## config.mk

```make
export PLATFORM = ihp-sg13g2
export DESIGN_NAME = ask4_symbol_gen
export DESIGN_NICKNAME = d
export VERILOG_FILES = /design/src/rtl/ask4_symbol_gen.sv
export SDC_FILE = /design/constraint.sdc
export NUM_CORES = 1
export LEC_CHECK = 0
export ABC_AREA = 0
export BUFFER_PORTS_ARGS = -buffer_cell sg13g2_buf_2
export CORE_ASPECT_RATIO = 0.8
export CORE_MARGIN = 22
export CORE_UTILIZATION = 53
export CTS_CLUSTER_SIZE = 6
export DETAILED_ROUTE_END_ITERATION = 8
export PLACE_DENSITY = 0.92
export SETUP_SLACK_MARGIN = 0.15
export SLEW_MARGIN = 20
export SYNTH_ARGS = -nofsm -noshare
export SYNTH_HDL_FRONTEND = slang
export SYNTH_SLANG_ARGS = --single-unit
```

## constraint.sdc

```tcl
create_clock -name clk -period 1.3 [get_ports clk]
set_input_delay 0.26 -clock clk [delete_from_list [all_inputs] [get_ports clk]]
set_output_delay 0.26 -clock clk [all_outputs]
set_load 0.01 [all_outputs]
```

## src/rtl/ask4_symbol_gen.sv

```systemverilog
// ask4_symbol_gen
// Pseudo-random 4-ASK symbol source feeding the TX pulse-shaping filter.
// A 15-bit PRBS (x^15+x^14+1) supplies two bits per symbol. The bits are
// Gray-mapped to 1s17 amplitude levels and zero-stuffed to OSR samples
// per symbol. A symbol strobe, the bit pair and a symbol counter are
// provided for downstream BER checking.
// Optional feature: define ASK4_TEST_PATTERN_EN to add the tp_mode input,
// which replaces the PRBS with the fixed bit cycle 00,01,11,10.

module ask4_symbol_gen #(
   parameter int unsigned OSR       = 4,
   parameter logic [14:0] LFSR_SEED = 15'h4000
) (
   input  logic               clk,
   input  logic               reset,
   input  logic               run,
`ifdef ASK4_TEST_PATTERN_EN
   input  logic               tp_mode,
`endif
   output logic signed [17:0] x_out,
   output logic               sym_strobe,
   output logic [1:0]         sym_bits,
   output logic [15:0]        sym_count,
   output logic               active
);

   localparam int unsigned    PW         = (OSR > 2) ? $clog2(OSR) : 1;
   localparam logic [PW-1:0]  LAST_PHASE = PW'(OSR - 1);
   localparam logic [14:0]    SEED       = (LFSR_SEED == 15'd0) ? 15'h0001 : LFSR_SEED;

   localparam logic signed [17:0] LEVEL_M3 = -18'sd98304;
   localparam logic signed [17:0] LEVEL_M1 = -18'sd32768;
   localparam logic signed [17:0] LEVEL_P1 =  18'sd32768;
   localparam logic signed [17:0] LEVEL_P3 =  18'sd98304;

   typedef enum logic {
      IDLE,
      RUN
   } state_t;

   state_t             state;
   state_t             state_nxt;
   logic [PW-1:0]      phase;
   logic [PW-1:0]      phase_nxt;
   logic [14:0]        lfsr;
   logic [14:0]        lfsr_nxt;
   logic [14:0]        lfsr_adv;
   logic [1:0]         emit_bits;
   logic signed [17:0] level;
   logic signed [17:0] x_nxt;
   logic               strobe_nxt;
   logic [1:0]         bits_nxt;
   logic [15:0]        count_nxt;
   logic               emit;
`ifdef ASK4_TEST_PATTERN_EN
   logic [1:0]         tp_idx;
   logic [1:0]         tp_idx_adv;
   logic [1:0]         tp_idx_nxt;
`endif

   // One Fibonacci step: feedback from the two oldest bits enters at bit 0.
   function automatic logic [14:0] lfsr_step(input logic [14:0] s);
      return {s[13:0], s[14] ^ s[13]};
   endfunction

   // Pick the bit pair for the next symbol and where the sequence source moves to.
   always_comb begin
      emit_bits = lfsr[14:13];
      lfsr_adv  = lfsr_step(lfsr_step(lfsr));
`ifdef ASK4_TEST_PATTERN_EN
      tp_idx_adv = tp_idx;
      if (tp_mode) begin
         emit_bits  = {tp_idx[1], tp_idx[1] ^ tp_idx[0]};
         lfsr_adv   = lfsr;
         tp_idx_adv = tp_idx + 2'd1;
      end
`endif
   end

   // Gray map: adjacent levels differ in one bit, outer levels kept at 0.75.
   always_comb begin
      level = LEVEL_M3;
      case (emit_bits)
         2'b00:   level = LEVEL_M3;
         2'b01:   level = LEVEL_M1;
         2'b11:   level = LEVEL_P1;
         2'b10:   level = LEVEL_P3;
         default: level = LEVEL_M3;
      endcase
   end

   // Next-state logic: run is only looked at on the last sample of a symbol or in IDLE.
   always_comb begin
      state_nxt  = state;
      phase_nxt  = phase;
      lfsr_nxt   = lfsr;
      x_nxt      = '0;
      strobe_nxt = 1'b0;
      bits_nxt   = sym_bits;
      count_nxt  = sym_count;
      emit       = 1'b0;
`ifdef ASK4_TEST_PATTERN_EN
      tp_idx_nxt = tp_idx;
`endif
      case (state)
         IDLE: begin
            if (run) begin
               emit      = 1'b1;
               state_nxt = RUN;
               phase_nxt = '0;
            end
         end
         RUN: begin
            if (phase == LAST_PHASE) begin
               phase_nxt = '0;
               if (run) begin
                  emit = 1'b1;
               end else begin
                  state_nxt = IDLE;
               end
            end else begin
               phase_nxt = phase + 1'b1;
            end
         end
         default: begin
            state_nxt = IDLE;
            phase_nxt = '0;
         end
      endcase
      if (emit) begin
         x_nxt      = level;
         strobe_nxt = 1'b1;
         bits_nxt   = emit_bits;
         count_nxt  = sym_count + 16'd1;
         lfsr_nxt   = lfsr_adv;
`ifdef ASK4_TEST_PATTERN_EN
         tp_idx_nxt = tp_idx_adv;
`endif
      end
   end

   // State and output registers; reset clears everything immediately.
   always_ff @(posedge clk or negedge reset) begin
      if (!reset) begin
         state      <= IDLE;
         phase      <= '0;
         lfsr       <= SEED;
         x_out      <= '0;
         sym_strobe <= 1'b0;
         sym_bits   <= 2'b00;
         sym_count  <= 16'd0;
`ifdef ASK4_TEST_PATTERN_EN
         tp_idx     <= 2'd0;
`endif
      end else begin
         state      <= state_nxt;
         phase      <= phase_nxt;
         lfsr       <= lfsr_nxt;
         x_out      <= x_nxt;
         sym_strobe <= strobe_nxt;
         sym_bits   <= bits_nxt;
         sym_count  <= count_nxt;
`ifdef ASK4_TEST_PATTERN_EN
         tp_idx     <= tp_idx_nxt;
`endif
      end
   end

   assign active = (state == RUN);

endmodule
```

; ---- After elaboration in Yosys (flattened, before gate mapping)
; Cells that the tools add are included.
[totals]
input_bits = 3
out_inout_bits = 38
reg_bits = 55
[classes]
reduce_logical = 1
addsub = 2
n_mux = 11
eq_ne = 5
bitwise = 3
[ops]
columns = op, count
row1 = $pmux W18 S4, 1
row2 = $mux W18, 1
row3 = $add A16 B1 Y16 const B, 1
row4 = $eq A2 B2 Y1 const B, 3
row5 = $mux W1, 4
row6 = $mux W2, 2
row7 = $pmux W1 S2, 2
row8 = $pmux W2 S2, 1
row9 = $add A2 B1 Y2 const B, 1
row10 = $eq A2 B1 Y1 const B, 1
row11 = $logic_not A2 Y1, 1
row12 = $ne A2 B2 Y1 const B, 1
row13 = $xor A1 B1 Y1, 2
row14 = $not A1 Y1, 1

; ---- Longest topological paths before layout
; Gate-level depths: netlist (run 1).
[logic_depth]
ltp_word = 4
ltp_mapped = 5
depth_no_buf = 4

; ---- Worst setup path after synthesis (run 1)
; Ideal clock, no wire load.
[synth_timing]
kind = input port to flip-flop
start = in run
end = reg sym_count[13]
arrival_time_ns = 0.831
n_path_buf = 1
setup_time_ns = 0.124
path_slack_ns = 0.346
stages = 5
cell_sequence = nand4_1 > a21oi_2 > buf_8 > nand4_1 > xnor2_1
[synth_between]
elab_chain_len = 3
[synth_rtl]
columns = item, line
row1 = "start, declared", 16  ; input logic run,
row2 = $mux W1 (*), "107, 116"
row3 = $mux W1, 114  ; if (phase == LAST_PHASE) begin
row4 = $pmux W1 S2 (*), 105  ; case (state)
row5 = "end signal, assigned", 162  ; sym_count <= count_nxt;
row6 = "end, declared", 23  ; output logic [15:0] sym_count,
; Every way passes the cells marked *; elsewhere a longest branch is shown, timed or not.
; A chain may end at the register's enable or synchronous reset.

; ---- Worst setup path after layout (run 1)
[layout_timing]
start = reg sym_count[1]
end = reg sym_count[10]
[layout_between]
elab_chain_len = 1
[layout_rtl]
columns = item, line
row1 = $add A16 B1 Y16, 134  ; count_nxt = sym_count + 16'd1;
; No other way between the ends.

==> reports/qor.yml, run 1 <==
final_layout:
  drive_gt1_share_pct: 22.9
  final_cell_mix: "dfrbpq_1 (39), buf_2 (28), xnor2_1 (17)"
  mostFrequentLayoutCell: "dfrbpq_1"
  syn_to_final_growth_pct: 12.9
  insertedDiodeCount: 0
  final_cells: 179
  fin_util_pct: 63.3
  nNetsFinal: 183
floorplanning:
  start_util_pct: 56.1
  pin_count: 41
  fp-row-count: 17
  core_sq_mm: 0.00543
  die_w_microns: 129
  die_area_sq_mm: 0.0144
  die_h_microns: 112
  taps: 0
global_route:
  antenna_found_initial: 0
  grt_pass1_wl_microns: 6960
  grt_max_degree: 9
  grt.total_usage_pct: 4.64
  overflow: 0
  grt_pass1_vias: 1090
setup_path:
  cp-start-kind: "register"
  cp_cell_sequence: "nand4_1 > a21oi_2 > buf_2 > nand4_1 > xnor2_1"
  path_buf_inv: 1
  crit_required_ps: 1400
  crit_family: "simple AND/OR/NAND/NOR gates"
  cp.arrival_ps: 1170
  worstSetupPathType: "register to register"
  cp_max_fo: 8
  worst_setup_path_end_kind: "register"
  cpMostUsedCell: "nand4_1"
  slowest_delay_ps: 230
  slowest_stage: "dfrbpq_1"
sta:
  timing.final.max_slew_violations: 0
  layout_setup_ws_ps: 230
  timing.hold.ws_ps: 218
  finalSetupViolCount: 0
  fin_crit_sh_pct: 82.3
  setup-tns-final_ps: 0
  fin_skew_ps: 5.50
  hold_viol: 0
  worstMarginPinSlew_ps: 221
  rsz0062_at_grt: "true"
  fmax_ghz: 0.935
  fin_crit_ps: 1070
  drv_fanout: 0
  slew_headroom_pct: 91.2
routing:
  first_pass_iters: 4
  wl_per_cell_microns: 25.6
  routed_wl_microns: 4570
  route.vias.total: 1042
  wl_metal4_microns: 142
  wirelength_metal2_microns: 2180
  drt.antenna.violating_nets: 0
  drc: 0
  vias_per_cell: 5.82
  dr.first_iter.drc_count: 34
  wl_metal3_microns: 2250
place:
  place_ws_ps: 109
  dp_hpwl_microns: 3570
  port_buffers: 25
  dp.cells: 169
  gp_congestion: 0.544
clock_network:
  clockBufferDepth: 2
  htreeDepth: 3
  cts_made_buffers: 9
  clk_pin_slew_ps: 40
  clk_latency_ps: 220
  ctsHoldBuffers: 0
  cts_tree: "done"
  cts-root-buf: "buf_4"
  clock-sinks: 39
pwr:
  p_sw_uw: 698
  intPower_mw: 2.74
  power.density_mw_per_mm2: 1000
  switching_share_pct: 20.3
  ir_drop_mv: 4.57
  p_clk_share_pct: 14.8
  power_frac_seq_pct: 66.9
  p_leak_nw: 148
  pwr-share-comb_pct: 18.3
logic_synthesis:
  synth.distinct_cells: 21
  synth_cells: 133
  synth.area.top_cells: "dfrbpq_1 (63%), mux2_1 (8.9%), xnor2_1 (8.1%), buf_1 (3.8%), nand4_1 (2.9%)"
  synth_seq_cells: 39
  yosysTopAreaCellShare_pct: 62.8
  yosysWarningCount: 1
  yosys.area.top_type: "dfrbpq_1"
  synth_seq_area_share_pct: 62.8
  avgSynthCellArea_sq_um: 22.9
  syn_area_sq_mm: 0.00304
run:
  max-cap-violations: 0
status:
  run_status: "complete, no violations"
min_path:
  min_path_type: "input port to register"
-- what timing repair did --
action	4_1_cts	5_1_grt
endpoints found under the setup margin	0	9
gates resized for setup	0	2
setup buffers	0	0
-- cell families (layout without fill, tap and decap cells) --
group / Yosys count / count (layout) / share of synthesized area [%]
other: 1 / 15 / 0.238
AOI/OAI and AO/OA: 7 / 7 / 2.56
and+or+nand+nor: 29 / 29 / 9.30
xor gates and xnor gates: 19 / 19 / 9.06
DFF: 39 / 39 / 62.8
muxes: 15 / 15 / 8.94
buffers and inverters: 23 / 55 / 7.15
-- power by group through the flow --
stage	Clock (mW)	Combinational [mW]	Sequential (mW)
detailed placement	0	0.631	2.33
finish	0.510	0.630	2.30
global route	0.561	0.696	2.34
CTS	0.522	0.638	2.31
global placement	0	0.610	2.31
floorplan	0	0.455	2.31
-- cells in the mapped netlist (all sizes together) --
| library cell | count |
|---|---|
| nor2 | 2 |
| xor2 | 2 |
| xnor2 | 17 |
| buf | 20 |
| o21ai | 2 |
| and2 | 6 |
| dfrbpq | 39 |
| inv | 3 |
| a21o | 1 |
| nand2 | 3 |
| nand4 | 8 |
| nand3 | 7 |
| tielo | 1 |
| and4 | 1 |
| and3 | 2 |
| mux2 | 15 |
| a21oi | 4 |
-- layer usage --
layer	up-vias	global-route usage [%]	share of wire, %
Metal1	545	-	-
Metal2	468	11.2	48
Metal3	29	7.59	49
Metal4	0	0.164	3.1
Metal5	-	0	0
-- flip-flops by register name, summed over array words and instances, names as in the netlist --
signal,flops
active,1
lfsr,15
phase,2
sym_bits,2
sym_count,16
x_out,3
-- cell type report --
cell class | count | area (sq um)
Tie cell | 15 | 109
Timing Repair Buffer | 42 | 356
Sequential cell | 39 | 1910
Clock inverter | 1 | 5.44
Multi-Input combinational cell | 70 | 909
Fill cell | 249 | 1990
Clock buffer | 9 | 131
Inverter | 3 | 16.3
-- metrics by stage --
| step | power [mW] | instance area [sq um] |
|---|---|---|
| 3_3_place_gp | 2.92 | 3280 |
| 5_1_grt | 3.59 | 3440 |
| 6_report | 3.44 | 3440 |
| 2_1_floorplan | 2.76 | 3150 |
| 4_1_cts | 3.47 | 3430 |
| 3_5_place_dp | 2.96 | 3300 |
-- worst reg2reg max path: cells and delay by family, from the launching register on --
kind | cells | stage delay [ps]
AOI/OAI and AO/OA | 1 | 150
xor gates and xnor gates | 1 | 120
buffers and inverters | 1 | 160
DFF | 1 | 230
and+or+nand+nor | 2 | 300
-- path summary, 6_finish.rpt --
path / slack [ps] / end / cells after the start / startpoint
max: 230 / sym_count[10] / 5 / sym_count[1]
min: 220 / active / 2 / run
max reg2reg: 230 / sym_count[10] / 5 / sym_count[1]
min reg2reg: 280 / sym_count[15] / 1 / sym_count[15]
max in group asynchronous: 610 / sym_count[13] / 4 / reset
min in group asynchronous: 270 / lfsr[4] / 1 / reset
No activity file was read; power rests on OpenSTA's default activity.
==> run 2: changes to the inputs <==
- clock period: 1.3 -> 1.1 ns (I/O delays scaled with it)
==> run 2 against run 1 <==
Wire length up 18%. Combinational power up 48%. Utilization up 2.9 points. Total power up 24%. First-iteration DRC count up 65%. Sequential share of layout area down 2.0 points. Cell count up 4.5%. Via count up 7.1%. Clock power up 18%. Maximum frequency up 6.8%. Sequential power up 19%. Largest cell class unchanged.
==> reports/qor.yml, run 2 (synthesized netlist as in run 1, its figures left out) <==
sta:
  fin_crit_ps: 1000
  fmax_ghz: 0.998
  rsz0062_at_grt: "true"
  fin_skew_ps: 4.69
  timing.hold.ws_ps: 172
  timing.final.max_slew_violations: 0
  worstMarginPinSlew_ps: 241
  slew_headroom_pct: 90.4
  setup-tns-final_ps: 0
  drv_fanout: 0
  finalSetupViolCount: 0
  hold_viol: 0
  fin_crit_sh_pct: 91.1
clock_network:
  cts-root-buf: "buf_4"
  clk_pin_slew_ps: 40
  ctsHoldBuffers: 0
  htreeDepth: 3
  clockBufferDepth: 2
  cts_made_buffers: 9
  clk_latency_ps: 220
  cts_tree: "done"
  clock-sinks: 39
floorplanning:
  die_w_microns: 129
  die_h_microns: 112
  die_area_sq_mm: 0.0144
  taps: 0
  pin_count: 41
  start_util_pct: 56.1
  fp-row-count: 17
  core_sq_mm: 0.00543
routing:
  wl_metal3_microns: 2310
  drt.antenna.violating_nets: 0
  vias_per_cell: 5.97
  wl_metal4_microns: 123
  first_pass_iters: 4
  dr.first_iter.drc_count: 56
  routed_wl_microns: 5410
  route.vias.total: 1116
  wl_per_cell_microns: 28.9
  wirelength_metal2_microns: 2980
  drc: 0
final_layout:
  largest_reg_flops: 16
  mostFrequentLayoutCell: "dfrbpq_1"
  max_flop_register: "sym_count"
  syn_to_final_growth_pct: 18.1
  nNetsFinal: 191
  reg_top3: "sym_count (16), lfsr (15), x_out (3)"
  insertedDiodeCount: 0
  fin_util_pct: 66.2
  drive_gt1_share_pct: 29.4
  final_cell_mix: "dfrbpq_1 (30), buf_2 (27), buf_1 (18)"
setup_path:
  cp-start-kind: "register"
  cp.arrival_ps: 1100
  worstSetupPathType: "register to register"
  cp_cell_sequence: "and4_2 > and3_2 > nand4_1 > xnor2_1"
  crit_required_ps: 1200
  cp_max_fo: 5
  slowest_stage: "dfrbpq_2"
  worst_setup_path_end_kind: "register"
  path_buf_inv: 0
  crit_family: "simple AND/OR/NAND/NOR gates"
  slowest_delay_ps: 200
pwr:
  ir_drop_mv: 4.15
  p_leak_nw: 142
  power.density_mw_per_mm2: 1190
  finalPower_mw: 4.27
place:
  port_buffers: 25
  dp_hpwl_microns: 3740
  gp_congestion: 0.543
global_route:
  grt_pass1_wl_microns: 7800
  antenna_found_initial: 0
  grt_max_degree: 9
  grt_pass1_vias: 1117
  grt.total_usage_pct: 5.20
  overflow: 0
min_path:
  min_path_type: "input port to register"
run:
  max-cap-violations: 0
status:
  run_status: "complete, no violations"
run 2: path summary, 6_finish.rpt:
| check | start | endpoint | slack, ps | cells after the start |
|---|---|---|---|---|
| min reg2reg | sym_count[9] | sym_count[9] | 290 | 1 |
| min | run | active | 170 | 2 |
| max in group asynchronous | reset | sym_count[6] | 560 | 2 |
| max | sym_count[7] | sym_count[15] | 100 | 4 |
| max reg2reg | sym_count[7] | sym_count[15] | 100 | 4 |
| min in group asynchronous | reset | sym_count[11] | 230 | 1 |
run 2: worst register-to-register path, stage delays in order (launching register included):
cell	delay (ps)
dfrbpq_2	200
and4_2	200
and3_2	190
nand4_1	160
xnor2_1	130
run 2: routing by layer:
layer / up-vias / part of all wire, % / GRT usage [%]
Metal5: - / 0 / 0
Metal4: 0 / 2.3 / 0
Metal3: 30 / 43 / 8.10
Metal2: 524 / 55 / 13.3
Metal1: 562 / - / -
run 2: metrics by stage:
stage	instance area, sq um	setup slack, ps	instances
final	3590	98.1	187
after global routing	3590	51.0	187
after CTS	3490	115	181
after detailed placement	3280	43.2	165
after global placement	3280	84.4	165
after floorplan	3150	152	147
run 2: what timing repair did:
item                                    4_1_cts  5_1_grt
resized for setup                            11        8
endpoints found under the setup margin       27       26
gates cloned                                  0        0
setup buffers                                 6        6
pin swaps                                     6        4
run 2: power breakdown:
| group | internal [mW] | total, mW | switching, mW |
|---|---|---|---|
| registers | 2.54 | 2.74 | 0.197 |
| clock network | 0.302 | 0.601 | 0.299 |
| logic | 0.522 | 0.930 | 0.409 |
| total | 3.37 | 4.27 | 0.904 |
run 2: layout make-up:
cell class	instances	area, sq um
Timing Repair Buffer	50	494
Clock buffer	9	131
Sequential cell	39	1930
Fill cell	240	1830
Multi-Input combinational cell	70	913
Inverter	3	16.3
Clock inverter	1	5.44
Tie cell	15	109
==> run 3: changes to the inputs <==
- clock period: 1.1 -> 1.04 ns (I/O delays scaled with it)
==> run 3 against run 2 <==
The flow now finishes with violations (negative setup slack). Sequential share of layout area shrank 3.6 points. Critical path type unchanged. Wire length rose by 17%. Sequential power is 6% higher.
==> reports/qor.yml, run 3 (synthesized netlist as in run 1, its figures left out) <==
sta:
  fin_crit_sh_pct: 100
  worstMarginPinSlew_ps: 238
  timing.final.max_slew_violations: 0
  hold_viol: 0
  finalSetupViolCount: 1
  rsz0062_at_grt: "true"
  layout_setup_ws_ps: -4.35
  fmax_ghz: 0.958
  fin_crit_ps: 1040
  drv_fanout: 0
  timing.hold.ws_ps: 155
  slew_headroom_pct: 90.5
  fin_skew_ps: 12.6
clock_network:
  clockBufferDepth: 2
  ctsHoldBuffers: 0
  cts_tree: "done"
  clock-sinks: 39
  clk_latency_ps: 230
  htreeDepth: 3
  cts_made_buffers: 9
  clk_pin_slew_ps: 50
  cts-root-buf: "buf_4"
pwr:
  ir_drop_mv: 5.06
  power.density_mw_per_mm2: 1260
  p_leak_nw: 131
  finalPower_mw: 4.87
run:
  max-cap-violations: 0
global_route:
  antenna_found_initial: 0
  grt.total_usage_pct: 5.77
  grt_pass1_vias: 1227
  grt_pass1_wl_microns: 8650
  grt_max_degree: 9
  overflow: 0
final_layout:
  max_flop_register: "sym_count"
  syn_to_final_growth_pct: 26.7
  largest_reg_flops: 16
  fillers: 223
  nNetsFinal: 204
  fin_util_pct: 71.1
  drive_gt1_share_pct: 31.1
  mostFrequentLayoutCell: "buf_1"
  insertedDiodeCount: 0
  final_cell_mix: "buf_1 (32), dfrbpq_1 (29), buf_2 (28)"
  reg_top3: "sym_count (16), lfsr (15), x_out (3)"
setup_path:
  worst_setup_path_end_kind: "register"
  cp_cell_sequence: "and4_2 > and3_2 > buf_2 > nand3_1 > xnor2_1"
  slowest_delay_ps: 190
  cp-start-kind: "register"
  path_buf_inv: 1
  crit_required_ps: 1140
  cp.arrival_ps: 1140
  worstSetupPathType: "register to register"
  cp_max_fo: 5
  slowest_stage: "dfrbpq_2"
  crit_family: "simple AND/OR/NAND/NOR gates"
floorplanning:
  die_h_microns: 112
  die_w_microns: 129
  die_area_sq_mm: 0.0144
  core_sq_mm: 0.00543
  pin_count: 41
  start_util_pct: 56.1
  fp-row-count: 17
  taps: 0
place:
  gp_congestion: 0.533
  port_buffers: 25
  dp_hpwl_microns: 3920
routing:
  wl_metal4_microns: 299
  wl_metal3_microns: 2640
  vias_per_cell: 5.93
  drt.antenna.violating_nets: 0
  dr.first_iter.drc_count: 80
  route.vias.total: 1221
  routed_wl_microns: 6310
  drc: 0
  wirelength_metal2_microns: 3370
  wl_per_cell_microns: 30.6
  first_pass_iters: 4
status:
  violations: "negative setup slack"
  run_status: "finished, violations left"
min_path:
  min_path_type: "input port to register"
==> run 3: final timing paths <==
check                      slack (ps)             to           from  depth (start not counted)
max reg2reg                        -4  sym_count[11]   sym_count[5]                          5
min in group asynchronous         390        lfsr[0]          reset                          2
min                               150         active            run                          2
min reg2reg                       300  sym_count[12]  sym_count[12]                          1
max in group asynchronous         560   sym_count[3]          reset                          2
max                                -4  sym_count[11]   sym_count[5]                          5
==> run 3: through the flow <==
step / cell area [sq um] / cells / setup WS (ps) / setup TNS (ps)
global route: 3860 / 206 / -49.1 / -207
CTS: 3660 / 198 / 44.7 / 0
global placement: 3290 / 166 / 37.5 / 0
floorplan: 3160 / 147 / 131 / 0
finish: 3860 / 206 / -4.35 / -4.35
detailed placement: 3290 / 166 / -34.5 / -52.5
==> run 3: metal layers <==
metal | vias to the layer above | global-route usage (%) | part of all wire (%)
Metal3 | 42 | 8.66 | 42
Metal1 | 597 | - | -
Metal4 | 0 | 0 | 4.7
Metal5 | - | 0 | 0
Metal2 | 582 | 15.2 | 53
==> run 3: report_power, final <==
part | internal (mW) | switching (mW)
clock | 0.385 | 0.352
sequential | 2.69 | 0.214
combinational | 0.712 | 0.520
total | 3.78 | 1.09
==> run 3: timing repair <==
action                                  CTS  global route
pin swaps                                 9             8
gates resized for setup                  10            16
endpoints found under the hold margin     0             0
endpoints found under the setup margin   30            27
setup buffers                            16             8
==> run 3: final cells by class <==
class                           count  area [sq um]  share of cell area, %
Sequential cell                    39          1930                   50.0
Clock buffer                       15           174                   4.52
Timing Repair Buffer               63           699                   18.1
Clock inverter                      1          5.44                  0.141
Multi-Input combinational cell     70           925                   24.0
Inverter                            3          16.3                  0.423
Tie cell                           15           109                   2.82
